This design was run with modified .lib files in place of the original ASAP7 PDK's. Gate delays, capacitances and power were changed (see the excerpt below), so these are not the results of the original ASAP7. The PDK's .lef, .gds and wire RC files are unchanged.

<file path="config.mk">
export PLATFORM = asap7
export DESIGN_NAME = clk_div_prog
export DESIGN_NICKNAME = d
export VERILOG_FILES = /design/src/rtl/clk_div_pkg.sv /design/src/rtl/clk_div_neg_retime.sv /design/src/rtl/clk_div_prog.sv
export SDC_FILE = /design/constraint.sdc
export NUM_CORES = 1
export LEC_CHECK = 0
export ABC_AREA = 1
export BC_NLDM_LIB_FILES = /design/modified/asap7sc7p5t_AO_RVT_FF_nldm_211120.lib /design/modified/asap7sc7p5t_INVBUF_RVT_FF_nldm_220122.lib /design/modified/asap7sc7p5t_OA_RVT_FF_nldm_211120.lib /design/modified/asap7sc7p5t_SIMPLE_RVT_FF_nldm_211120.lib /design/modified/asap7sc7p5t_SEQ_RVT_FF_nldm_220123.lib
export BUFFER_PORTS_ARGS = -buffer_cell BUFx2_ASAP7_75t_R
export CAP_MARGIN = 5
export CORE_MARGIN = 2.5
export CORE_UTILIZATION = 55
export CORNER = BC
export DETAILED_ROUTE_END_ITERATION = 7
export GPL_ROUTABILITY_DRIVEN = 1
export PLACE_DENSITY = 0.76
export SLEW_MARGIN = 5
export SYNTH_ARGS = -nofsm -noshare
export SYNTH_HDL_FRONTEND = slang
export SYNTH_SLANG_ARGS = --single-unit
</file>
<file path="constraint.sdc">
# times in ps, capacitances in fF
create_clock -name clk -period 270 [get_ports clk]
set_input_delay 0 -clock clk [delete_from_list [all_inputs] [get_ports clk]]
set_output_delay 0 -clock clk [all_outputs]
set_load 1 [all_outputs]
</file>
<file path="src/rtl/clk_div_pkg.sv">
// Shared types and helpers for the programmable clock divider.
package clk_div_pkg;

    localparam int MAX_W = 16;

    typedef enum logic [1:0] {
        IDLE = 2'd0,
        RUN  = 2'd1,
        STOP = 2'd2
    } state_e;

    // Number of source cycles clk_p stays high in one period: ceil(n/2).
    function automatic logic [MAX_W:0] hi_len(input logic [MAX_W-1:0] n);
        return ({1'b0, n} + (MAX_W + 1)'(1)) >> 1;
    endfunction

endpackage

</file>
<file path="src/rtl/clk_div_neg_retime.sv">
// Falling-edge retiming flop producing the half-cycle-delayed copy of clk_p.
module clk_div_neg_retime (
    input  logic clk,
    input  logic rstn,
    input  logic clk_p,
    output logic clk_n
);

    logic clk_n_q;
    logic clk_n_d;

    always_comb begin
        clk_n_d = clk_p;
    end

    always_ff @(negedge clk or negedge rstn) begin
        if (!rstn) begin
            clk_n_q <= 1'b0;
        end else begin
            clk_n_q <= clk_n_d;
        end
    end

    assign clk_n = clk_n_q;

endmodule

</file>
<file path="src/rtl/clk_div_prog.sv">
// Runtime-programmable 50%-duty integer clock divider with glitch-free
// divisor updates at period boundaries, run/stop control and a period tick.
module clk_div_prog
    import clk_div_pkg::*;
#(
    parameter int DIV_W   = 4,
    parameter int DEF_DIV = 5
) (
    input  logic             clk,
    input  logic             rstn,
    input  logic             en,
    input  logic [DIV_W-1:0] div_val,
    input  logic             div_load,
    output logic             div_ack,
    output logic             div_err,
    output logic             clk_div,
    output logic             tick,
    output logic             busy
);

    localparam logic [DIV_W-1:0] DEF_N = DIV_W'(DEF_DIV);
    localparam logic [DIV_W-1:0] ONE   = DIV_W'(1);
    localparam logic [DIV_W-1:0] MIN_N = DIV_W'(2);

    state_e           state_q, state_d;
    logic [DIV_W-1:0] cnt_q, cnt_d;
    logic [DIV_W-1:0] active_q, active_d;
    logic [DIV_W-1:0] shadow_q, shadow_d;
    logic             pending_q, pending_d;
    logic             clk_p_q, clk_p_d;
    logic             err_q, err_d;
    logic             clk_n;
    logic             last;
    logic             apply;
    logic             load_ok;
    logic [MAX_W:0]   cnt_ext;

    always_comb begin
        last    = (cnt_q == active_q - ONE);
        apply   = pending_q && ((state_q == IDLE) || last);
        load_ok = div_load && (div_val >= MIN_N);

        state_d = state_q;
        case (state_q)
            IDLE: if (en) state_d = RUN;
            RUN:  if (!en) state_d = last ? IDLE : STOP;
            STOP: begin
                if (en) begin
                    state_d = RUN;
                end else if (last) begin
                    state_d = IDLE;
                end
            end
            default: state_d = IDLE;
        endcase

        // A new period (or leaving IDLE) always starts from count 0.
        cnt_d = '0;
        if ((state_q != IDLE) && (state_d != IDLE) && !last) begin
            cnt_d = cnt_q + ONE;
        end

        active_d  = apply ? shadow_q : active_q;
        shadow_d  = load_ok ? div_val : shadow_q;
        pending_d = load_ok || (pending_q && !apply);
        err_d     = div_load && (div_val < MIN_N);

        // STOP keeps the waveform running so the current high phase is never cut.
        cnt_ext = (MAX_W + 1)'(cnt_d);
        clk_p_d = (state_d != IDLE) && (cnt_ext < hi_len(MAX_W'(active_q)));
    end

    always_ff @(posedge clk or negedge rstn) begin
        if (!rstn) begin
            state_q   <= IDLE;
            cnt_q     <= '0;
            active_q  <= DEF_N;
            shadow_q  <= DEF_N;
            pending_q <= 1'b0;
            clk_p_q   <= 1'b0;
            err_q     <= 1'b0;
        end else begin
            state_q   <= state_d;
            cnt_q     <= cnt_d;
            active_q  <= active_d;
            shadow_q  <= shadow_d;
            pending_q <= pending_d;
            clk_p_q   <= clk_p_d;
            err_q     <= err_d;
        end
    end

    clk_div_neg_retime u_neg_retime (
        .clk   (clk),
        .rstn  (rstn),
        .clk_p (clk_p_q),
        .clk_n (clk_n)
    );

    // Odd divisors AND in the half-cycle-late copy to trim half a cycle of high time.
    assign clk_div = active_q[0] ? (clk_p_q & clk_n) : clk_p_q;
    assign busy    = (state_q != IDLE);
    assign tick    = busy && last;
    assign div_ack = apply;
    assign div_err = err_q;

endmodule
</file>
<file path="asap7_excerpts/config.mk">
# Some lines of asap7/config.mk
# The design's config.mk overrides what is set with ?=.
export DONT_USE_CELLS          = *x1p*_ASAP7* *xp*_ASAP7*
export DONT_USE_CELLS          += SDF* ICG*
export MIN_ROUTING_LAYER       ?= M2
export MIN_CLK_ROUTING_LAYER   ?= M4
export MAX_ROUTING_LAYER       ?= M7
</file>
<file path="asap7_excerpts/tech.lef">
# Some lines of asap7/lef/asap7_tech_1x_201209.lef
LAYER M1
  TYPE ROUTING ;
  DIRECTION VERTICAL ;
  PITCH 0.036 ;
  WIDTH 0.018 ;
END M1
LAYER M2
  TYPE ROUTING ;
  DIRECTION HORIZONTAL ;
  WIDTH 0.018 ;
  PITCH 0.045 0.036 ;
END M2
LAYER M3
  TYPE ROUTING ;
  DIRECTION VERTICAL ;
  PITCH 0.036 ;
  WIDTH 0.018 ;
END M3
LAYER M4
  TYPE ROUTING ;
  DIRECTION HORIZONTAL ;
  PITCH 0.048 ;
  WIDTH 0.024 ;
END M4
LAYER M5
  TYPE ROUTING ;
  DIRECTION VERTICAL ;
  PITCH 0.048 ;
  WIDTH 0.024 ;
END M5
LAYER M6
  TYPE ROUTING ;
  DIRECTION HORIZONTAL ;
  PITCH 0.064 ;
  WIDTH 0.032 ;
END M6
LAYER M7
  TYPE ROUTING ;
  DIRECTION VERTICAL ;
  PITCH 0.064 ;
  WIDTH 0.032 ;
  TYPE ROUTING ;
  DIRECTION VERTICAL ;
END M7
# Some lines of asap7/lef/asap7sc7p5t_28_R_1x_220121a.lef
SITE asap7sc7p5t
  CLASS CORE ;
  SIZE 0.054 BY 0.270 ;
END asap7sc7p5t
</file>
<file path="asap7_excerpts/setRC.tcl">
# Some lines of asap7/setRC.tcl
# Resistance in kohm and capacitance in fF, per um of wire. Final timing uses extracted values instead.
set_layer_rc -layer M2 -resistance 4.62311E-02 -capacitance 1.84542E-01
set_layer_rc -layer M3 -resistance 3.63251E-02 -capacitance 1.53955E-01
set_layer_rc -layer M4 -resistance 2.03083E-02 -capacitance 1.89434E-01
set_layer_rc -layer M5 -resistance 1.93005E-02 -capacitance 1.71593E-01
set_layer_rc -layer M6 -resistance 1.18619E-02 -capacitance 1.76146E-01
set_layer_rc -layer M7 -resistance 1.25311E-02 -capacitance 1.47030E-01
set_wire_rc -signal -resistance 3.23151E-02 -capacitance 1.73323E-01
set_wire_rc -clock -resistance 5.13971E-02 -capacitance 1.44549E-01
</file>
<file path="asap7_excerpts/modified/cells.lib">
/* modified .lib: these are not the original PDK's values */
/* Excerpt of the modified library that the flow read. Cells: for some kinds of gate, the type with
   the most total area after synthesis (run 1). The tables are samples, cut to their first index
   points. All files have the units and conditions of the first. Everything else is left out. */
/* /design/modified/asap7sc7p5t_AO_RVT_FF_nldm_211120.lib (modified) */
library (asap7sc7p5t_AO_RVT_FF_nldm_211120) {
  delay_model : table_lookup;
  capacitive_load_unit (1,ff);
  leakage_power_unit : "1pW";
  time_unit : "1ps";
  voltage_unit : "1V";
  nom_voltage : 0.77;
  lu_table_template (delay_template_7x7_x1) {
    variable_1 : input_net_transition;
    variable_2 : total_output_net_capacitance;
  }
  power_lut_template (power_template_7x7_x1) {
    variable_1 : input_transition_time;
    variable_2 : total_output_net_capacitance;
  }
  cell (AOI21x1_ASAP7_75t_R) {
    area : 0.11664;
    leakage_power () {
      value : 182.591;
    }
    pin (Y) {
      direction : output;
      function : "(!A1 * !B) + (!A2 * !B)";
      timing () {
        related_pin : "A1";
        timing_sense : negative_unate;
        timing_type : combinational;
        cell_rise (delay_template_7x7_x1) {
          index_1 ("5, 10");
          index_2 ("0.36, 0.72");
          values ( \
            "3.34216, 3.92245", \
            "3.86868, 4.51378" \
          );
        }
      }
      internal_power () {
        related_pin : "B";
        when : "(!A1 * !A2)";
        rise_power (power_template_7x7_x1) {
          index_1 ("5, 10");
          index_2 ("0.36, 0.72");
          values ( \
            "0.19488, 0.197749", \
            "0.1916, 0.193192" \
          );
        }
      }
    }
    pin (A1) {
      direction : input;
      capacitance : 0.94224;
      rise_capacitance : 0.929693;
      fall_capacitance : 0.94224;
    }
    pin (A2) {
      direction : input;
      capacitance : 0.828225;
      rise_capacitance : 0.827518;
      fall_capacitance : 0.828225;
    }
    pin (B) {
      direction : input;
      capacitance : 0.943631;
      rise_capacitance : 0.943631;
      fall_capacitance : 0.941739;
    }
  }
}
/* /design/modified/asap7sc7p5t_INVBUF_RVT_FF_nldm_220122.lib (modified) */
library (asap7sc7p5t_INVBUF_RVT_FF_nldm_211120) {
  lu_table_template (delay_template_7x7_x1) {
    variable_1 : input_net_transition;
    variable_2 : total_output_net_capacitance;
  }
  cell (BUFx6f_ASAP7_75t_R) {
    area : 0.1458;
    leakage_power () {
      value : 394.004;
    }
    pin (Y) {
      direction : output;
      function : "A";
      timing () {
        related_pin : "A";
        timing_sense : positive_unate;
        timing_type : combinational;
        cell_rise (delay_template_7x7_x1) {
          index_1 ("5, 10");
          index_2 ("2.88, 5.76, 11.52");
          values ( \
            "11.4032, 13.1359, 16.1321", \
            "13.0103, 14.7342, 17.7044" \
          );
        }
      }
    }
    pin (A) {
      direction : input;
      capacitance : 1.06653;
      rise_capacitance : 1.06653;
      fall_capacitance : 1.0637;
    }
  }
  cell (INVx1_ASAP7_75t_R) {
    area : 0.04374;
    leakage_power () {
      value : 84.8021;
    }
    pin (Y) {
      direction : output;
      function : "!A";
      timing () {
        related_pin : "A";
        timing_sense : negative_unate;
        timing_type : combinational;
        cell_rise (delay_template_7x7_x1) {
          index_1 ("5, 10");
          index_2 ("0.72, 1.44");
          values ( \
            "3.7066, 5.11599", \
            "4.76141, 6.31614" \
          );
        }
      }
    }
    pin (A) {
      direction : input;
      capacitance : 0.55381;
      rise_capacitance : 0.553779;
      fall_capacitance : 0.55381;
    }
  }
}
/* /design/modified/asap7sc7p5t_OA_RVT_FF_nldm_211120.lib (modified) */
library (asap7sc7p5t_OA_RVT_FF_nldm_211120) {
  lu_table_template (delay_template_7x7_x1) {
    variable_1 : input_net_transition;
    variable_2 : total_output_net_capacitance;
  }
  cell (OAI21x1_ASAP7_75t_R) {
    area : 0.11664;
    leakage_power () {
      value : 123.626;
    }
    pin (Y) {
      direction : output;
      function : "(!A1 * !A2) + (!B)";
      timing () {
        related_pin : "A1";
        timing_sense : negative_unate;
        timing_type : combinational;
        cell_rise (delay_template_7x7_x1) {
          index_1 ("5, 10");
          index_2 ("0.72, 1.44");
          values ( \
            "5.71808, 7.15503", \
            "6.84714, 8.26155" \
          );
        }
      }
    }
    pin (A1) {
      direction : input;
      capacitance : 0.855055;
      rise_capacitance : 0.855055;
      fall_capacitance : 0.845195;
    }
    pin (A2) {
      direction : input;
      capacitance : 0.744455;
      rise_capacitance : 0.743551;
      fall_capacitance : 0.744455;
    }
    pin (B) {
      direction : input;
      capacitance : 0.951434;
      rise_capacitance : 0.951006;
      fall_capacitance : 0.951434;
    }
  }
}
/* /design/modified/asap7sc7p5t_SIMPLE_RVT_FF_nldm_211120.lib (modified) */
library (asap7sc7p5t_SIMPLE_RVT_FF_nldm_250407) {
  lu_table_template (delay_template_7x7) {
    variable_1 : input_net_transition;
    variable_2 : total_output_net_capacitance;
  }
  power_lut_template (power_template_7x7) {
    variable_1 : input_transition_time;
    variable_2 : total_output_net_capacitance;
  }
  cell (AND2x2_ASAP7_75t_R) {
    area : 0.08748;
    cell_leakage_power : 137.998;
    leakage_power () {
      value : 137.998;
    }
    pin (Y) {
      direction : output;
      function : "(A * B)";
      timing () {
        related_pin : "A";
        timing_sense : positive_unate;
        timing_type : combinational;
        cell_rise (delay_template_7x7) {
          index_1 ("5, 10, 20");
          index_2 ("1.44, 2.88");
          values ( \
            "8.35609, 9.7869", \
            "8.91383, 10.3433", \
            "9.90922, 11.3462" \
          );
        }
      }
    }
    pin (A) {
      direction : input;
      capacitance : 0.559872;
      rise_capacitance : 0.559872;
      fall_capacitance : 0.548694;
    }
    pin (B) {
      direction : input;
      capacitance : 0.571241;
      rise_capacitance : 0.570378;
      fall_capacitance : 0.571241;
    }
  }
  cell (NAND2x1_ASAP7_75t_R) {
    area : 0.08748;
    cell_leakage_power : 171.604;
    leakage_power () {
      value : 171.604;
    }
    pin (Y) {
      direction : output;
      function : "(!A) + (!B)";
      timing () {
        related_pin : "A";
        timing_sense : negative_unate;
        timing_type : combinational;
        cell_rise (delay_template_7x7) {
          index_1 ("5, 10, 20");
          index_2 ("0.72, 1.44");
          values ( \
            "5.04071, 6.34218", \
            "6.10609, 7.41533", \
            "7.9913, 9.54908" \
          );
        }
      }
    }
    pin (A) {
      direction : input;
      capacitance : 0.863184;
      rise_capacitance : 0.863184;
      fall_capacitance : 0.836248;
    }
    pin (B) {
      direction : input;
      capacitance : 0.86444;
      rise_capacitance : 0.863152;
      fall_capacitance : 0.86444;
    }
  }
  cell (NOR2x1_ASAP7_75t_R) {
    area : 0.08748;
    cell_leakage_power : 113.306;
    leakage_power () {
      value : 113.306;
    }
    pin (Y) {
      direction : output;
      function : "(!A * !B)";
      timing () {
        related_pin : "A";
        timing_sense : negative_unate;
        timing_type : combinational;
        cell_rise (delay_template_7x7) {
          index_1 ("5, 10");
          index_2 ("0.72, 1.44");
          values ( \
            "4.66781, 5.96741", \
            "5.50625, 6.84733" \
          );
        }
      }
      internal_power () {
        related_pin : "B";
        rise_power (power_template_7x7) {
          index_1 ("5, 10");
          index_2 ("0.72, 1.44, 2.88");
          values ( \
            "0.448738, 0.459109, 0.467449", \
            "0.437208, 0.445808, 0.457142" \
          );
        }
      }
    }
    pin (A) {
      direction : input;
      capacitance : 0.773502;
      rise_capacitance : 0.747452;
      fall_capacitance : 0.773502;
    }
    pin (B) {
      direction : input;
      capacitance : 0.783975;
      rise_capacitance : 0.783975;
      fall_capacitance : 0.782583;
    }
  }
  cell (OR2x2_ASAP7_75t_R) {
    area : 0.08748;
    cell_leakage_power : 176.218;
    leakage_power () {
      value : 176.218;
    }
    pin (Y) {
      direction : output;
      function : "(A) + (B)";
      timing () {
        related_pin : "A";
        timing_sense : positive_unate;
        timing_type : combinational;
        cell_rise (delay_template_7x7) {
          index_1 ("5, 10, 20");
          index_2 ("1.44, 2.88, 5.76");
          values ( \
            "10.8556, 12.6456, 15.8012", \
            "12.0417, 13.8271, 16.9886", \
            "14.2773, 16.0626, 19.2157" \
          );
        }
      }
    }
    pin (A) {
      direction : input;
      capacitance : 0.396142;
      rise_capacitance : 0.387443;
      fall_capacitance : 0.396142;
    }
    pin (B) {
      direction : input;
      capacitance : 0.394709;
      rise_capacitance : 0.394709;
      fall_capacitance : 0.394315;
    }
  }
  cell (TIEHIx1_ASAP7_75t_R) {
    area : 0.04374;
    cell_leakage_power : 1.33186;
    leakage_power () {
      value : 1.33186;
    }
    pin (H) {
      direction : output;
      function : "1";
    }
  }
  cell (XOR2x2_ASAP7_75t_R) {
    area : 0.16038;
    cell_leakage_power : 335.944;
    leakage_power () {
      value : 335.944;
    }
    pin (Y) {
      direction : output;
      function : "(A * !B) + (!A * B)";
      timing () {
        related_pin : "A";
        timing_sense : non_unate;
        timing_type : combinational;
        cell_rise (delay_template_7x7) {
          index_1 ("5, 10");
          index_2 ("1.44, 2.88, 5.76");
          values ( \
            "15.9602, 17.7464, 20.7871", \
            "16.974, 18.7631, 21.8032" \
          );
        }
      }
    }
    pin (A) {
      direction : input;
      capacitance : 0.726953;
      rise_capacitance : 0.670665;
      fall_capacitance : 0.726953;
    }
    pin (B) {
      direction : input;
      capacitance : 0.78967;
      rise_capacitance : 0.78967;
      fall_capacitance : 0.784896;
    }
  }
}
/* /design/modified/asap7sc7p5t_SEQ_RVT_FF_nldm_220123.lib (modified) */
library (asap7sc7p5t_SEQ_RVT_FF_nldm_220123) {
  lu_table_template (delay_template_7x7) {
    variable_1 : input_net_transition;
    variable_2 : total_output_net_capacitance;
  }
  power_lut_template (passive_power_template_7x1) {
    variable_1 : input_transition_time;
  }
  cell (DFFASRHQNx1_ASAP7_75t_R) {
    area : 0.37908;
    leakage_power () {
      value : 276.473;
    }
    pin (QN) {
      direction : output;
      function : "IQN";
      timing () {
        related_pin : "CLK";
        timing_sense : non_unate;
        timing_type : rising_edge;
        cell_rise (delay_template_7x7) {
          index_1 ("5, 10, 20");
          index_2 ("0.72, 1.44, 2.88");
          values ( \
            "25.4913, 27.9283, 31.9507", \
            "26.5367, 28.9807, 33.005", \
            "28.4051, 30.8493, 34.8734" \
          );
        }
      }
    }
    pin (CLK) {
      direction : input;
      capacitance : 0.407553;
      rise_capacitance : 0.407553;
      fall_capacitance : 0.407396;
      internal_power () {
        when : "(!D * !RESETN * !SETN * !QN)";
        rise_power (passive_power_template_7x1) {
          index_1 ("5, 10");
          values ( \
            "0.27429, 0.270321" \
          );
        }
      }
    }
    pin (D) {
      direction : input;
      capacitance : 0.504977;
      rise_capacitance : 0.504977;
      fall_capacitance : 0.502614;
    }
    pin (RESETN) {
      direction : input;
      capacitance : 0.650356;
      rise_capacitance : 0.650356;
      fall_capacitance : 0.648245;
    }
    pin (SETN) {
      direction : input;
      capacitance : 0.943213;
      rise_capacitance : 0.941309;
      fall_capacitance : 0.943213;
    }
    ff (IQN,IQNN) {
      clear : "!SETN";
      clocked_on : "CLK";
      next_state : "!D";
      preset : "!RESETN";
    }
  }
}
</file>
(results with the modified .lib)
# Use of the excerpt's cells after synthesis (run 1)

Cells by type:

| cell type                     | number | total area (um^2) |
|---|---|---|
| DFFASRHQNx1                   | 18     | 6.823 |
| AOI21x1                       | 10     | 1.166 |
| NOR2x1                        | 11     | 0.962 |
| XOR2x2                        | 6      | 0.962 |
| INVx1                         | 15     | 0.656 |
| AND2x2                        | 6      | 0.525 |
| NAND2x1                       | 6      | 0.525 |
| BUFx6f                        | 2      | 0.292 |
| OAI21x1                       | 1      | 0.117 |
| OR2x2                         | 1      | 0.087 |
| TIEHIx1                       | 1      | 0.044 |
| types not in the excerpt (16) | 31     | 4.126 |
| total                         | 108    | 16.286 |

(results with the modified .lib)
==> metrics.txt, run 1 <==
Reg clk slew, reported paths=21 ps; Setup TNS=0 ps; Hold Path Cell Cnt=4; Routed WL=approximately 250 µm; worst-path maximum fanout=1; Simple-Gate Fraction of Synth Area=around a quarter; Avg Vias per Cell=5.173; CTS tree=done; max cap viols=0; Mapped Cells=108; initial drt markers=2; Avg Inst Size Synth=around 0.15 µm²; R2R Setup Slk=97 ps; sink count of the clock tree=18; data required time of the worst path=270 ps; vias in the first global route=956; final hold violations=0; Max Transition Viols Final=0; Avg WL per Cell=1.286 µm; Final GP Congestion=about 0.47; Final #Nets=167; placed wire-length estimate=196.3 µm; Yosys warning total=1; Distinct cells, synth=27; Adder-Cell Fraction of Synth Area=0%; status=finished clean; XOR/XNOR share of the synthesized area=11.28%; antenna cells=0; Clk Latency, worst-skew pair=36 ps; num ports=13; CORE AREA=27.70 µm²; Die W=10.44 µm; Hold EP=state_q[0]; worst reg2reg endpoint=u_neg_retime.clk_n; total grt overflow=0; reg-to-reg startpoint=clk_p_q; Worst Path Arrival=227 ps; DR vias=just over 1000; Initial DRT Pass Iterations=2; peak supply drop=11.06 mV; Worst Reg-to-Reg Cells=1; register area share after synthesis=a little over two fifths; Tot Pwr=0.4692 mW; first-pass GRT wire length=approximately 420 µm; largest net degree at the start of global routing=18; Worst setup SP type=register; worst slew pin tran=50.93 ps; ANT nets after route=0; CTS Buffer Depth=2; M3 WL post-DR=136 µm; Yosys reg bits=18; kind of end point of the critical path=primary output; starting density of the core=roughly three fifths; HP Class=in2reg; Slew headroom=between 80% and 90%; Crit Path Class=reg2out; DR WL M4=20 µm; Compound-Gate Fraction of Synth Area=15.94%; Final Skew=4.161 ps; fraction of layout cells with a size suffix above 1=37.34%; PortBufs=12; largest family of logic cells by synthesized area=simple AND/OR/NAND/NOR gates; drt drc=0; RSZ-0062 raised after global routing=false; power density cells=22890 nW/µm²; H-Tree Depth=1; Pleak=18.68 nW; Cell Area, Synth=16.29 µm²; die footprint=109.0 µm²; DIE HEIGHT=10.44 µm; root buffer cell=BUFx2; hold_sp=en; All-Layer GR Usage=~2.9%; Setup-failing EPs final=0; TritonCTS buffer count=3; M2 Wirelength=between 80 and 90 µm; Post-CTS Setup Bufs=0; row count=19; area grow syn2layout=25.87%
## worst max-delay path, stage by stage, from the launching register on
cell and delay (ps):
DFFASRHQNx1 26, INVx1 4, OA21x2 11, BUFx2 13
## where the power goes
part           internal, mW  switching (mW)
Combinational         0.114           0.146
Clock                0.0304          0.0284
Sequential            0.109          0.0418
Total                 0.253           0.216
## flip-flops by register name, summed over array words and instances, names as in the netlist
| register | flops |
|---|---|
| state_q | 2 |
| active_q | 4 |
| pending_q | 1 |
| shadow_q | 4 |
| u_neg_retime.clk_n | 1 |
| div_err | 1 |
| clk_p_q | 1 |
| cnt_q | 4 |
## synthesized netlist by cell type
library cell	n	area (µm²)
DFFASRHQNx1	18	6.823
INVx1	15	0.6561
NOR2x1	11	0.9623
AOI21x1	10	1.166
AO21x1	8	0.6998
AND2x2	6	0.5249
NAND2x1	6	0.5249
XOR2x2	6	0.9623
AND3x1	4	0.3499
XNOR2x1	3	0.5249
BUFx6f	2	0.2916
NAND2x2	2	0.2916
NOR2x2	2	0.2916
XOR2x1	2	0.3499
AND3x2	1	0.1021
AND3x4	1	0.2041
AO21x2	1	0.1021
AO31x2	1	0.2333
AOI211x1	1	0.1750
INVx4	1	0.08748
NAND3x1	1	0.1604
NAND3x2	1	0.2916
NOR3x1	1	0.1604
OA21x2	1	0.1021
OAI21x1	1	0.1166
OR2x2	1	0.08748
TIEHIx1	1	0.04374
## area by class of cell
class / instances / area, µm²
clock buffers: 4 / 0.3937
clock inverters: 1 / 0.04374
fillers: 159 / 7.203
inverters: 15 / 0.6998
multi-input cells: 71 / 8.384
flip-flops and latches: 18 / 6.823
well taps: 38 / 1.108
tie cells: 18 / 0.7873
repair buffers: 31 / 2.260
## repair_timing
item                                   in CTS  in global routing
endpoints found under the hold margin      26                  0
hold buffers                               19                  0
resized for setup                           0                  0
## cells by family (layout without fill, tap and decap cells)
family,count (synthesis),in the layout
AOI/OAI and AO/OA,23,23
buffers and inverters,18,51
and+or+nand+nor,37,37
other,1,18
xor gates and xnor gates,11,11
DFF,18,18
## worst max-delay path by stage
stage	depth (start not counted)	slack, ps	startpoint	to
floorplan	2	96	u_neg_retime.clk_n	clk_div
global placement	3	82	u_neg_retime.clk_n	clk_div
detailed placement	3	82	u_neg_retime.clk_n	clk_div
CTS	3	42	u_neg_retime.clk_n	clk_div
global route	3	39	u_neg_retime.clk_n	clk_div
finish	3	43	u_neg_retime.clk_n	clk_div
## stage by stage
stage | setup slack [ps] | instance area, µm² | hold slack, ps | cells | util [%]
CTS | 41.68 | 20.50 | 0.3170 | 196 | 74.00
global placement | 81.97 | 18.72 | 8.733 | 173 | 67.58
detailed placement | 81.62 | 18.72 | 8.938 | 173 | 67.58
finish | 43.09 | 20.50 | 0.7648 | 196 | 74.00
global route | 39.45 | 20.50 | 0.09765 | 196 | 74.00
floorplan | 95.76 | 17.03 | -17.80 | 125 | -
## layer usage
| layer | vias to the layer above | global-route usage (%) | part of all wire [%] |
|---|---|---|---|
| M7 | - | 0 | 0 |
| M6 | 0 | 0 | 0 |
| M5 | 0 | 1.175 | 3.6 |
| M4 | 14 | 1.417 | 7.9 |
| M3 | 38 | 5.933 | 54 |
| M2 | 551 | 5.584 | 34 |
| M1 | 411 | - | - |
## placed cells by master (no fill, tap or decap), drive strengths merged, types with 2 or more instances in the layout
master	netlist	final
NOR2	13	13
BUF	2	35
AND2	6	6
AOI21	10	10
INV	16	16
XNOR2	3	3
NAND3	2	2
NAND2	8	8
TIEHI	1	18
DFFASRHQN	18	18
XOR2	8	8
AND3	6	6
AO21	9	9
Power figures use the tool's default switching activity.
==> run 2: changes to the inputs <==
Settings changed: ABC_AREA 1 to 0.
Clock period 270 ps to 220 ps, I/O delays scaled along.
(results with the modified .lib)
==> metrics.txt, run 2 <==
status=finished clean (unchanged); Setup-failing EPs final=0 (unchanged); PortBufs=12 (unchanged); Post-CTS Setup Bufs=0 (unchanged); Worst setup SP type=register (unchanged); fillcell total=128 (was 159); power density cells=24360 nW/µm² (was 22890 nW/µm²); Avg Inst Size Synth=0.1459 µm² (was 0.1508 µm²); max cap viols=0 (unchanged); switching pwr=0.1948 mW (was 0.2157 mW); num ports=13 (unchanged); Post-synth top flop=DFFASRHQNx1 (unchanged); root buffer cell=BUFx2 (unchanged); hold-fix buffers at CTS=18 (was 19); sw frac=41.53% (was 45.98%); Yosys top cell area share=44.11% (was 41.90%); Final GP Congestion=0.4860 (was 0.4692); top-count cell post-synth=DFFASRHQNx1 (unchanged); Adder-Cell Fraction of Synth Area=0% (unchanged); ANT nets after route=0 (unchanged); drt drc=0 (unchanged); initial drt markers=49 (was 2); Initial DRT Pass Iterations=3 (was 2); Cell Area, Synth=15.47 µm² (was 16.29 µm²); vias in the first global route=991 (was 956); Crit Path Class=reg2out (unchanged); Final #Nets=160 (was 167); Top delay family on crit path=flip-flops (unchanged); largest family of logic cells by synthesized area=compound AO/OA/AOI/OAI gates (was simple AND/OR/NAND/NOR gates); worst slew pin tran=51.50 ps (was 50.93 ps); Pint=0.2743 mW (was 0.2534 mW); TritonCTS buffer count=3 (unchanged); Layout Cells excl Fill=187 (was 196); Largest stage delay, worst path=26 ps (about the same); worst-path maximum fanout=1 (unchanged); CORE AREA=25.46 µm² (was 27.70 µm²); die footprint=106.2 µm² (was 109.0 µm²); Routed WL=293 µm (was 252 µm); Worst path slowest cell=DFFASRHQNx1 (unchanged); first-pass GRT wire length=480 µm (was 416 µm); Gate power share=48.9% (was 55.2%); largest cells by area after synthesis=DFFASRHQNx1 44%, NAND2x1 6.8%, OA21x2 5.3%, XNOR2x2 4.1%, AOI21x1 3.8% (was DFFASRHQNx1 42%, AOI21x1 7.2%, NOR2x1 5.9%, XOR2x2 5.9%, AO21x1 4.3%); CTS Buffer Depth=2 (unchanged); DR vias=1068 (was 1014); Die W=10.30 µm (was 10.44 µm); All-Layer GR Usage=3.462% (was 2.899%); Clk pwr share=13.6% (was 12.5%); Setup TNS=0 ps (unchanged); HP Class=in2reg (unchanged); CTS tree=done (unchanged); asr flop ratio synth=100.0% (unchanged); Worst Path Arrival=192 ps (was 227 ps); H-Tree Depth=1 (unchanged); total grt overflow=0 (unchanged); RSZ-0062 raised after global routing=false (unchanged); area grow syn2layout=24.51% (was 25.87%); antenna cells=0 (unchanged); Max Transition Viols Final=0 (unchanged); register area=6.823 µm² (unchanged); Final Skew=5.202 ps (was 4.161 ps); sink count of the clock tree=18 (unchanged); Distinct cells, synth=27 (unchanged); largest area contributor in the netlist=DFFASRHQNx1 (unchanged); Setup WS pre-CTS=66.70 ps (was 81.62 ps); Yosys warning total=1 (unchanged); Slew headroom=83.91% (was 84.08%); sequential power share=37.4% (was 32.2%); most common cell after layout, fill and taps aside=BUFx2 (unchanged); Yosys reg bits=18 (unchanged); multi-input logic area=7.494 µm² (was 8.384 µm²); WP buf/inv=1 (was 2); CP Cell Sequence=AOI21x1, BUFx2 (was INVx1, OA21x2, BUFx2); final setup margin=28.50 ps (was 43.09 ps); Pleak=16.64 nW (was 18.68 nW); Avg Vias per Cell=5.711 (was 5.173); fraction of layout cells with a size suffix above 1=40.40% (was 37.34%); Simple-Gate Fraction of Synth Area=18.57% (was 24.26%); most instantiated cells after synthesis=18 x DFFASRHQNx1, 12 x INVx1, 12 x NAND2x1 (was 18 x DFFASRHQNx1, 15 x INVx1, 11 x NOR2x1); row count=18 (was 19); post-cts sizing count=0 (unchanged); Clk Latency, worst-skew pair=35 ps (was 36 ps); largest net degree at the start of global routing=18 (unchanged); largest registers=active_q: 4 flops, cnt_q: 4 flops, shadow_q: 4 flops (unchanged); starting density of the core=60.77% (was 58.79%); kind of end point of the critical path=primary output (unchanged); Avg WL per Cell=1.567 µm (was 1.286 µm); Reg clk slew, reported paths=22 ps (was 21 ps); Mapped Cells=106 (was 108); dpl cells=165 (was 173); placed wire-length estimate=208.7 µm (was 196.3 µm); XOR/XNOR share of the synthesized area=10.65% (was 11.28%); most frequent cells in the layout=33 x BUFx2, 18 x DFFASRHQNx1, 18 x TIEHIx1 (was 34 x BUFx2, 18 x DFFASRHQNx1, 18 x TIEHIx1); data required time of the worst path=220 ps (was 270 ps); register area share after synthesis=44.11% (was 41.90%); Compound-Gate Fraction of Synth Area=19.23% (was 15.94%); final hold violations=0 (unchanged); DIE HEIGHT=10.30 µm (was 10.44 µm); peak supply drop=11.45 mV (was 11.06 mV)
## run 2: cell count changes after synthesis, moves of 5 or more
cell     before  now
OA21x2        1    8
NAND2x1       6   12
NOR2x1       11    3
AOI21x1      10    5
OR3x1         0    5
## run 2: kinds of logic (layout without fill, tap and decap cells)
family                    Yosys count  count (layout)
buffers and inverters              19              47
xor gates and xnor gates           10              10
AOI/OAI and AO/OA                  27              27
DFF                                18              18
and+or+nand+nor                    31              31
other                               1              18
## run 2: worst paths after layout
check / startpoint / cells past startpoint / endpoint / slack [ps]
setup / recovery: u_neg_retime.clk_n / 2 / clk_div / 28
hold / removal: en / 5 / state_q[1] / 2
setup reg to reg: clk_p_q / 1 / u_neg_retime.clk_n / 70
hold reg to reg: active_q[3] / 1 / active_q[3] / 30
max in group asynchronous: rstn / 2 / u_neg_retime.clk_n / 127
min in group asynchronous: rstn / 3 / state_q[1] / 5
## run 2: area by class of cell
type                       count  share of cell area, %
sequential                    18                  35.43
tie                           18                  4.088
tap                           36                  5.450
multi-input combinational     68                  38.91
inverter                      12                  2.801
clock buffer                   4                  1.741
timing repair buffer          30                  11.36
clock inverter                 1                 0.2271
## run 2: power groups by stage
stage                     sequential (mW)  combinational [mW]  clock [mW]
after floorplan                     0.160               0.215     0.00212
after global placement              0.177               0.216     0.00212
after detailed placement            0.179               0.221     0.00212
after CTS                           0.176               0.231      0.0630
after global routing                0.179               0.244      0.0684
final                               0.176               0.230      0.0639
## run 2: metrics by stage
| stage | hold WS, ps | utilization [%] | instance area [µm²] | power [mW] |
|---|---|---|---|---|
| after floorplan | -17.80 | - | 16.21 | 0.3768 |
| after global placement | 12.22 | 69.19 | 17.61 | 0.3958 |
| after detailed placement | 12.32 | 69.19 | 17.61 | 0.4015 |
| after CTS | 1.032 | 75.66 | 19.26 | 0.4697 |
| after global routing | 1.624 | 75.66 | 19.26 | 0.4913 |
| final | 2.036 | 75.66 | 19.26 | 0.4691 |
## run 2: metal layers
metal  share of wire [%]  vias up  global-route usage [%]  routed length (µm)
M7                     0        -                       0                   0
M6                     0        0                       0                   0
M5                   2.4        0                   1.085                   7
M4                   9.9       10                   1.887                  29
M3                    54       55                   7.161                 157
M2                    34      590                   6.645                  99
M1                     -      413                       -                   -
==> run 3: changes to the inputs <==
Settings changed: MAX_ROUTING_LAYER set to M5.
(results with the modified .lib)
==> metrics.txt, run 3 (synthesized netlist as in run 2, its figures left out) <==
Final Skew=5.226 ps (was 5.202 ps); power density cells=24310 nW/µm² (was 24360 nW/µm²); most frequent cells in the layout=33 x BUFx2, 18 x DFFASRHQNx1, 18 x TIEHIx1 (unchanged); data required time of the worst path=220 ps (about the same); largest net degree at the start of global routing=18 (unchanged); Max Transition Viols Final=0 (unchanged); Final #Nets=160 (unchanged); area grow syn2layout=24.51% (unchanged); Initial DRT Pass Iterations=3 (unchanged); CP Cell Sequence=AOI21x1, BUFx2 (unchanged); Pleak=16.64 nW (unchanged); final hold violations=0 (unchanged); CORE AREA=25.46 µm² (unchanged); largest registers=active_q: 4 flops, cnt_q: 4 flops, shadow_q: 4 flops (unchanged); root buffer cell=BUFx2 (unchanged); worst-path maximum fanout=1 (unchanged); Crit Path Class=reg2out (unchanged); die footprint=106.2 µm² (unchanged); dpl cells=165 (unchanged); DIE HEIGHT=10.30 µm (unchanged); peak supply drop=13.34 mV (was 11.45 mV); starting density of the core=60.77% (unchanged); TritonCTS buffer count=3 (unchanged); worst slew pin tran=51.21 ps (was 51.50 ps); ANT nets after route=0 (unchanged); Die W=10.30 µm (unchanged); status=finished clean (unchanged); placed wire-length estimate=204.5 µm (was 208.7 µm); Avg WL per Cell=1.471 µm (was 1.567 µm); Avg Vias per Cell=5.508 (was 5.711); most common cell after layout, fill and taps aside=BUFx2 (unchanged); final setup margin=28.59 ps (was 28.50 ps); Reg clk slew, reported paths=21 ps (was 22 ps); sink count of the clock tree=18 (unchanged); Setup-failing EPs final=0 (unchanged); Final GP Congestion=0.5414 (was 0.4860); Clk Latency, worst-skew pair=35 ps (about the same); CTS tree=done (unchanged); HP Class=in2reg (unchanged); multi-input logic area=7.494 µm² (unchanged); register area=6.823 µm² (unchanged); num ports=13 (unchanged); fillcell total=116 (was 128); drt drc=0 (unchanged); row count=18 (unchanged); CTS Buffer Depth=2 (unchanged); kind of end point of the critical path=primary output (unchanged); final core occ=75.66% (unchanged); Routed WL=275 µm (was 293 µm); Worst path slowest cell=DFFASRHQNx1 (unchanged); Worst setup SP type=register (unchanged); Setup WS pre-CTS=66.69 ps (was 66.70 ps); All-Layer GR Usage=4.235% (was 3.462%); Worst Path Arrival=191 ps (was 192 ps); PortBufs=12 (unchanged); fraction of layout cells with a size suffix above 1=40.40% (unchanged); vias in the first global route=1005 (was 991); Layout Cells excl Fill=187 (unchanged); DR vias=1030 (was 1068); max cap viols=0 (unchanged); Slew headroom=84.00% (was 83.91%); Largest stage delay, worst path=26 ps (about the same); H-Tree Depth=1 (unchanged); total grt overflow=0 (unchanged); initial drt markers=15 (was 49); RSZ-0062 raised after global routing=false (unchanged); antenna cells=0 (unchanged); Tot Pwr=0.4682 mW (was 0.4691 mW); first-pass GRT wire length=455 µm (was 480 µm); Setup TNS=0 ps (unchanged)
==> run 3: cell counts in the layout (fill, tap and decap cells not counted) <==
Identical to the previous run, type by type.
==> run 3: final timing paths <==
path	from	to	slack (ps)	depth (start not counted)
max	u_neg_retime.clk_n	clk_div	29	2
min	div_load	shadow_q[3]	2	4
max reg2reg	clk_p_q	u_neg_retime.clk_n	69	1
min reg2reg	active_q[3]	active_q[3]	30	1
max in group asynchronous	rstn	u_neg_retime.clk_n	128	2
min in group asynchronous	rstn	pending_q	5	3
==> run 3: what timing repair did <==
action                                 4_1_cts  5_1_grt
setup endpoints to repair                    0        0
setup buffers                                0        0
hold buffers                                18        0
resized for setup                            0        0
endpoints found under the hold margin       26        0
==> run 3: metrics by stage <==
step / instance area [µm²] / hold WS [ps]
2_1_floorplan: 16.21 / -17.80
3_3_place_gp: 17.61 / 12.23
3_5_place_dp: 17.61 / 12.33
4_1_cts: 19.26 / 0.4963
5_1_grt: 19.26 / 1.183
6_report: 19.26 / 2.436
==> run 3: final cells by class <==
class                   instances  area share, %
multi-input cells              68          38.91
clock buffers                   4          1.741
tie cells                      18          4.088
clock inverters                 1         0.2271
well taps                      36          5.450
repair buffers                 30          11.36
inverters                      12          2.801
flip-flops and latches         18          35.43
==> run 3: where the power goes <==
group	leakage, nW	switching (mW)	internal, mW
clock network	0.371	0.0350	0.0285
registers	3.03	0.0447	0.131
logic	13.2	0.114	0.115
total	16.6	0.194	0.274
==> run 3: critical path: cells and delay by family (launching register included) <==
| family | cells | cell delay [ps] |
|---|---|---|
| AOI/OAI and AO/OA | 1 | 5 |
| buffers and inverters | 1 | 13 |
| DFF | 1 | 26 |
==> run 3: layer usage <==
metal	part of all wire (%)	wire [µm]	track usage (%)
M2	33	92	6.033
M3	53	145	6.685
M4	11	31	2.221
M5	1.5	4	0.8975
M6	0	0	-
M7	0	0	-
